--- config.mk ---
export PLATFORM = ihp-sg13g2
export DESIGN_NAME = hash_table_arbiter
export DESIGN_NICKNAME = d
export VERILOG_FILES = /design/src/rtl/hash_table_arbiter.sv
export SDC_FILE = /design/constraint.sdc
export NUM_CORES = 1
export LEC_CHECK = 0
export ABC_CLOCK_PERIOD_IN_PS = 1500
export BUFFER_PORTS_ARGS = -buffer_cell sg13g2_buf_2
export CORE_MARGIN = 20
export CORE_UTILIZATION = 40
export DETAILED_ROUTE_END_ITERATION = 16
export GPL_ROUTABILITY_DRIVEN = 0
export HOLD_SLACK_MARGIN = 0.08
export PLACE_DENSITY = 0.78
export SLEW_MARGIN = 5
export SYNTH_ARGS = -nofsm -noshare
export SYNTH_HDL_FRONTEND = slang
export SYNTH_SLANG_ARGS = --single-unit
--- constraint.sdc ---
create_clock -name clk -period 1.5 [get_ports clk]
set_clock_uncertainty 0.1 [all_clocks]
set_input_delay 0.3 -clock clk [delete_from_list [all_inputs] [get_ports clk]]
set_output_delay 0.3 -clock clk [all_outputs]
set_load 0.03 [all_outputs]
--- src/rtl/hash_table_arbiter.sv ---
// hash_table_arbiter
//   Shares one hash-table command/response port between NUM_REQ requesters.
//   A round-robin arbiter loads a single registered command slot toward the
//   table. Every granted requester ID is pushed into an in-order FIFO, and the
//   head of that FIFO steers each response back to the requester that issued it.
//   The table must answer commands in the order it received them.
//
// Ports
//   clk, reset        single clock; reset is asynchronous and active-high
//   req_valid_i       per-requester command valid
//   req_data_i        packed commands, requester r at [r*CMD_W +: CMD_W]
//   req_ready_o       one-hot grant (command accepted on valid & ready)
//   tbl_valid_o/data  registered command toward the table
//   tbl_ready_i       table accepts the command
//   tbl_rsp_*         response from the table and its ready
//   rsp_valid_o       one-hot response valid to the owning requester
//   rsp_data_o        table response data, shared by all requesters
//   rsp_ready_i       per-requester response ready
//   outstanding_o     commands issued whose response has not been popped yet
//   err_unexp_rsp_o   sticky flag: a response arrived while no ID was pending
module hash_table_arbiter #(
    parameter int KEY_WIDTH       = 5,
    parameter int DATA_WIDTH      = 25,
    parameter int NUM_REQ         = 4,
    parameter int MAX_OUTSTANDING = 4,
    localparam int CMD_W = 2 + DATA_WIDTH + KEY_WIDTH,
    localparam int IDW   = $clog2(NUM_REQ),
    localparam int CW    = $clog2(MAX_OUTSTANDING + 1)
) (
    input  logic                     clk,
    input  logic                     reset,
    input  logic [NUM_REQ-1:0]       req_valid_i,
    input  logic [NUM_REQ*CMD_W-1:0] req_data_i,
    output logic [NUM_REQ-1:0]       req_ready_o,
    output logic                     tbl_valid_o,
    output logic [CMD_W-1:0]         tbl_data_o,
    input  logic                     tbl_ready_i,
    input  logic                     tbl_rsp_valid_i,
    input  logic [31:0]              tbl_rsp_data_i,
    output logic                     tbl_rsp_ready_o,
    output logic [NUM_REQ-1:0]       rsp_valid_o,
    output logic [31:0]              rsp_data_o,
    input  logic [NUM_REQ-1:0]       rsp_ready_i,
    output logic [CW-1:0]            outstanding_o,
    output logic                     err_unexp_rsp_o
);

    localparam int PW = $clog2(MAX_OUTSTANDING);

    logic [IDW-1:0] ptr;
    logic [IDW-1:0] grant_id;
    logic [IDW-1:0] cand;
    logic [IDW-1:0] head;
    logic           grant_any;
    logic           can_load;
    logic           push;
    logic           pop;
    logic           empty;

    logic [IDW-1:0] id_mem [MAX_OUTSTANDING];
    logic [PW-1:0]  wr_ptr;
    logic [PW-1:0]  rd_ptr;

    // The slot can take a new command when it is empty or draining this cycle,
    // and only while the registered count leaves room in the ID FIFO. Reset
    // gating keeps req_ready_o low while reset is held.
    assign can_load = !reset && (!tbl_valid_o || tbl_ready_i)
                      && (outstanding_o < CW'(MAX_OUTSTANDING));

    // Round-robin search: the first valid requester starting from ptr, wrapping.
    always_comb begin
        grant_any = 1'b0;
        grant_id  = '0;
        cand      = '0;
        if (can_load) begin
            for (int i = 0; i < NUM_REQ; i++) begin
                cand = IDW'((int'(ptr) + i) % NUM_REQ);
                if (!grant_any && req_valid_i[cand]) begin
                    grant_any = 1'b1;
                    grant_id  = cand;
                end
            end
        end
    end

    assign req_ready_o = grant_any ? (NUM_REQ'(1) << grant_id) : '0;
    assign push        = grant_any;
    assign empty       = (outstanding_o == '0);
    assign head        = id_mem[rd_ptr];

    // Steer the response to the requester at the head of the ID FIFO.
    always_comb begin
        rsp_valid_o     = '0;
        tbl_rsp_ready_o = 1'b0;
        if (!empty) begin
            rsp_valid_o[head] = tbl_rsp_valid_i;
            tbl_rsp_ready_o   = rsp_ready_i[head];
        end
    end

    assign rsp_data_o = tbl_rsp_data_i;
    assign pop        = tbl_rsp_valid_i && tbl_rsp_ready_o;

    always_ff @(posedge clk or posedge reset) begin
        if (reset) begin
            tbl_valid_o     <= 1'b0;
            tbl_data_o      <= '0;
            ptr             <= '0;
            wr_ptr          <= '0;
            rd_ptr          <= '0;
            outstanding_o   <= '0;
            err_unexp_rsp_o <= 1'b0;
        end else begin
            if (push) begin
                tbl_valid_o <= 1'b1;
                tbl_data_o  <= req_data_i[int'(grant_id)*CMD_W +: CMD_W];
                ptr         <= (grant_id == IDW'(NUM_REQ - 1)) ? '0 : grant_id + 1'b1;
                wr_ptr      <= wr_ptr + 1'b1;
            end else if (tbl_ready_i) begin
                tbl_valid_o <= 1'b0;
            end

            if (pop)
                rd_ptr <= rd_ptr + 1'b1;

            // Push and pop together leave the count unchanged.
            case ({push, pop})
                2'b10:   outstanding_o <= outstanding_o + 1'b1;
                2'b01:   outstanding_o <= outstanding_o - 1'b1;
                default: outstanding_o <= outstanding_o;
            endcase

            if (tbl_rsp_valid_i && empty)
                err_unexp_rsp_o <= 1'b1;
        end
    end

    // ID storage needs no reset: entries are only read while the count is non-zero.
    always_ff @(posedge clk) begin
        if (push)
            id_mem[wr_ptr] <= grant_id;
    end

endmodule

* Word-level counts from Yosys, hierarchy flattened
Memories as Yosys holds them, arrays and structs flattened. Index checks and enable logic that the tools add are counted.
Operators by class: reduce and logical (&&, ||, !) cells 17, magnitude comparators 7, bitwise gates (word level) 1, multiplexer cells 34, shift-type cells 2, eq/ne operators 3, $add $sub $neg 8
Operator list (count):
- $shiftx 128x8->32 | 1
- $mux 1 | 19
- $lt 2x3->1 const B | 5
- $mux 2 | 6
- $bmux 1 s2 | 5
- $add 2x1->2 const B | 4
- $logic_and 1x1->1 | 8
- $mux 4 | 2
- $pmux 3 s2 | 1
- $logic_not 1->1 | 5
- $add 2x2->2 const B | 2
- $and 4x4->4 | 1
- $eq 2x2->1 const B | 2
- $reduce_bool 2->1 | 2
- $shl 1x2->4 const A | 1
- $add 3x1->3 const B | 1
- $logic_not 3->1 | 1
- $lt 3x3->1 const B | 1
- $sub 3x1->3 const B | 1
- $demux 1 s2 | 1
- $eq 2x1->1 const B | 1
- $ge 2x1->1 const B | 1
- $logic_or 1x1->1 | 1
Word-level totals: register bits after elaboration 43, word-level logic and storage cells 80, RAM bits 8, memories kept 1, bits of input ports 172
Memory list:
- id_mem | depth 4, bits a word 2, rd ports 1, clocked after Yosys merged registers in 0, wr ports 1, line 60 | logic [IDW-1:0] id_mem [MAX_OUTSTANDING];

* Longest topological paths before layout
depth in word-level cells 19, gate-level depth with buffers 10

* Least setup slack after synthesis
OpenSTA, ideal clock, no wires.
kind input port to output port, from input port req_valid_i[2], to output port req_ready_o[0], arrival time 1134 ps, cell stages on the path 8, path buffers 3, setup slack -34 ps, cell sequence buf_2 -> nand2b_1 -> nand3_1 -> a21o_1 -> o21ai_1 -> buf_1 -> buf_1 -> and2_1
Between the ends: word-level cells in the longest chain between the ends 18, elaborated cells between the ends (all ways) 29, classes of those cells shift: 1; mux: 22; reduce/logical: 6
Ends and longest elaborated chain:
- from (decl) | line 32 | input logic [NUM_REQ-1:0] req_valid_i,
- $bmux 1 s2 | line 78 | if (!grant_any && req_valid_i[cand]) begin
- $mux 1 (not written as such) | line 78
- $mux 1 | line 78
- $mux 1 | line 75 | if (can_load) begin
- $logic_not 1->1 | line 78
- $logic_and 1x1->1 | line 78
- $mux 1 | line 78
- $mux 1 | line 75
- [... 2 more ...]
- $mux 1 | line 78
- $mux 1 | line 75
- $logic_not 1->1 | line 78
- $logic_and 1x1->1 | line 78
- $mux 2 | line 78
- $mux 2 | line 75
- $shl 1x2->4 | line 86 | assign req_ready_o = grant_any ? (NUM_REQ'(1) << grant_id) : '0;
- $mux 4 * | line 86
- to (decl) | line 34 | output logic [NUM_REQ-1:0] req_ready_o,
Mark *: on every way between the ends. The rest lies on a longest branch, timed or not. The select of a mux whose other input is x is not followed.

* Worst setup path in the final report
from register ptr[1], to output port req_ready_o[2]
Between the ends: word-level cells in the longest chain between the ends 18, elaborated cells between the ends (all ways) 32, classes of those cells add/sub: 3; shift: 1; mux: 22; reduce/logical: 6
Ends and longest elaborated chain:
- from (decl) | line 50 | logic [IDW-1:0] ptr;
- from (signal assigned) | line 117 | ptr <= (grant_id == IDW'(NUM_REQ - 1)) ? '0 : grant_id + 1'b1;
- $bmux 1 s2 | line 78
- $mux 1 (not written as such) | line 78
- $mux 1 | line 78
- $mux 1 | line 75
- $logic_not 1->1 | line 78
- $logic_and 1x1->1 | line 78
- $mux 1 | line 78
- $mux 1 | line 75
- [... 2 more ...]
- $mux 1 | line 78
- $mux 1 | line 75
- $logic_not 1->1 | line 78
- $logic_and 1x1->1 | line 78
- $mux 2 | line 78
- $mux 2 | line 75
- $shl 1x2->4 | line 86
- $mux 4 * | line 86
Marks and branches as above.

==> summary.md <==
| Metric | Value |
|---|---|
| Inserted Diodes | 0 |
| Reg power frac | 48.4% |
| Final cycle utilization of the critical path | 105% |
| Post-synthesis register bit count | 51 |
| WHS Path Cells | 2 |
| Switching Power | about 2.0 mW |
| Mapped Cells | just under 400 |
| Reg-to-reg endpoint | tbl_data_o[24] |
| Area of the mapped netlist | 6020 µm² |
| Io pins | 250 |
| Routed Antenna Nets | 0 |
| VDD IR max | 10.7 mV |
| Final HPWL from detailed placement | ~15,000 µm |
| Worst R2R Setup Slack | 0.06 ns |
| Critical path fanouts, max | 6 |
| Max-fanout violation count | 0 |
| MaxCap Viol Count | 0 |
| Die area | 26,500 µm² |
| Nets@finish | 790 |
| Total Routing Usage GR | 9.06% |
| RSZ-0062 raised after global routing | yes |
| Status | finished with violations |
| Site row count | 31 |
| Initial antenna violation count | 0 |
| Fin crit period | 1.58 ns |
| Endpoint class of the critical path | output pin |
| Worst reg2reg startpoint | ptr[1] |
| Cell variety after synth | 30 |
| Placed insts | 588 |
| H-tree Lvls | 3 |
| Post-layout util | 58.4% |
| Max-slew violation count | 0 |
| Longest Clk Path Bufs | 2 |
| Commonest non-fill, non-tap cell in the layout | buf_2 |
| CTS clock-pin slew for the worst setup and hold paths | 0.05 ns |
| P_leak | ~430 nW |
| Internal | 4.12 mW |
| Vias in the first global route | 3,797 |
| Root Buffer | buf_4 |
| Share of layout cells above drive strength 1 | 39.6% |
| Worst slack, placed | -0.0932 ns |
| Clock insertion delay at the later pin of the skew report | between 0.2 and 0.25 ns |
| Critical path data arrival time | 1.18 ns |
| Worst Setup Start Kind | flip-flop |
| Area growth syn-to-layout | 39.2% |
| Num CTS Buffers | 9 |
| Worst Hold Class | in -> reg |
| Syn_area_per_cell | 15.2 µm² |
| Tapcells | 0 |
| Die width | between 150 and 200 µm |
| Data required, critical path | 1.10 ns |
| Warnings from Yosys | 1 |
| Drt via density | 5.91 |
| Clk sink count | 51 |
| Detailed-router iteration count before antenna repair | 4 |
| Switching share of power | 33.0% |
| Placeable core area | 14,300 µm² |
| Sequential area share after synthesis | 41.5% |
| # setup viols final | 4 |
| Max Freq | 0.633 GHz |
| Drt total wl | 18,100 µm |
| Final Hold Vio Count | 0 |
| Setup TNS | -0.293 ns |
| I/O Buffers | between 150 and 200 |
| CP Class | reg -> out |
| DRT iter0 DRCs | 132 |
| Vias | ~3,700 |
| Max transition margin | 90.5% |
| Failing checks | setup timing |
| R2R depth | 10 |
| CP startpoint | ptr[1] |
| Post-DR wirelength/cell | 29.2 µm |
| Most frequent cells in the layout | buf_2, buf_1, dfrbpq_1 |
| Starting Density | 41.9% |
| Tot Pwr | 6.16 mW |
| Power share of the combinational group | 42.8% |
| Final routed DRC violation total | 0 |
| Total gr overflow | 0 |
| Power Dens Cells | 736 nW/µm² |
| WHS Endpoint | err_unexp_rsp_o |
| Clk pwr share | 8.8% |
| Hold_sp | tbl_rsp_valid_i |
| First-pass GRT wire length | 26,600 µm |
| CTS tree | built |
| PnR worst setup slack | -0.0787 ns |
| Largest net degree at the start of global routing | 9 |
| Worst slew pin tran | 0.239 ns |
| Die Ht | 163 µm |
| Final cell count without fillers | 621 |
[sequential cells by signal, summed over array words and instances (netlist names)]
name	flops
ptr	2
id_mem	8
err_unexp_rsp_o	1
rd_ptr	2
tbl_valid_o	1
tbl_data_o	32
wr_ptr	2
outstanding_o	3
[stage by stage]
step,hold WS (ns),cell area (µm²)
6_report,0.151,8370
5_1_grt,0.135,8370
3_3_place_gp,0.171,7820
4_1_cts,0.145,8200
2_1_floorplan,0.185,6070
3_5_place_dp,0.176,7820
[how the worst max path moves through the flow]
stage | end | slack, ns | cells after the start
global placement | tbl_data_o[26] | -0.02 | 9
global route | tbl_rsp_ready_o | -0.17 | 4
floorplan | req_ready_o[0] | 0.03 | 8
CTS | tbl_rsp_ready_o | -0.09 | 4
detailed placement | tbl_data_o[5] | -0.09 | 9
finish | req_ready_o[2] | -0.08 | 6
[synthesized netlist by cell type (all sizes together)]
master | n | area (µm²)
or2 | 2 | 18.1
o21ai | 8 | 72.6
dfrbpq | 51 | 2500
nor3 | 3 | 27.2
nor4 | 1 | 10.9
buf | 67 | 615
a21oi | 3 | 32.7
nor2 | 8 | 65.3
a221oi | 35 | 508
xor2 | 1 | 14.5
a21o | 33 | 419
inv | 37 | 201
nand4 | 1 | 10.9
nor2b | 3 | 27.2
mux4 | 3 | 114
and2 | 6 | 54.4
nand3 | 33 | 299
nand2 | 41 | 298
or3 | 1 | 12.7
xnor2 | 6 | 87.1
mux2 | 10 | 181
tiehi | 1 | 7.26
a22oi | 34 | 369
and3 | 1 | 12.7
nand3b | 1 | 12.7
nand2b | 5 | 45.4
[logic make-up (layout without fill, tap and decap cells)]
family	Yosys count	in the layout	share of synthesized area [%]
AOI/OAI and AO/OA	113	113	23.3
muxes	13	13	4.92
DFF	51	51	41.5
and+or+nand+nor	106	106	14.9
other	1	8	0.121
xor gates and xnor gates	7	7	1.69
buffers and inverters	104	323	13.6
[final cells by class]
cell class	count	area [µm²]
fill	795	5970
multi-input combinational	239	2750
timing repair buffer	272	2700
sequential	51	2500
inverter	37	201
clock buffer	9	131
tie	8	58.1
clock inverter	5	27.2
[timing repair]
action | CTS | global route
gates resized for setup | 16 | 28
hold buffers | 0 | 0
endpoints found under the hold margin | 0 | 0
setup endpoints to repair | 9 | 34
setup buffers | 18 | 4
pin swaps | 4 | 12
[routing by layer]
metal | routed length [µm] | track usage [%] | vias up
Metal5 | 0 | 0 | -
Metal4 | 622 | 0.156 | 0
Metal3 | 8070 | 14.0 | 116
Metal2 | 9450 | 23.2 | 1692
Metal1 | - | - | 1864
[power by group through the flow]
| stage | sequential, mW | combinational, mW | clock, mW |
|---|---|---|---|
| floorplan | 3.38 | 1.16 | 0 |
| global placement | 2.98 | 2.42 | 0 |
| detailed placement | 3.00 | 2.46 | 0 |
| CTS | 2.98 | 2.54 | 0.556 |
| global route | 3.03 | 2.83 | 0.600 |
| finish | 2.98 | 2.64 | 0.543 |
[critical path, stage by stage (launching register included)]
cell and delay [ns]:
dfrbpq_2 0.22, a21oi_2 0.07, o21ai_1 0.09, a221oi_1 0.19
buf_2 0.14, nor2b_2 0.13, buf_8 0.10
(Power assumes the default switching activity.)
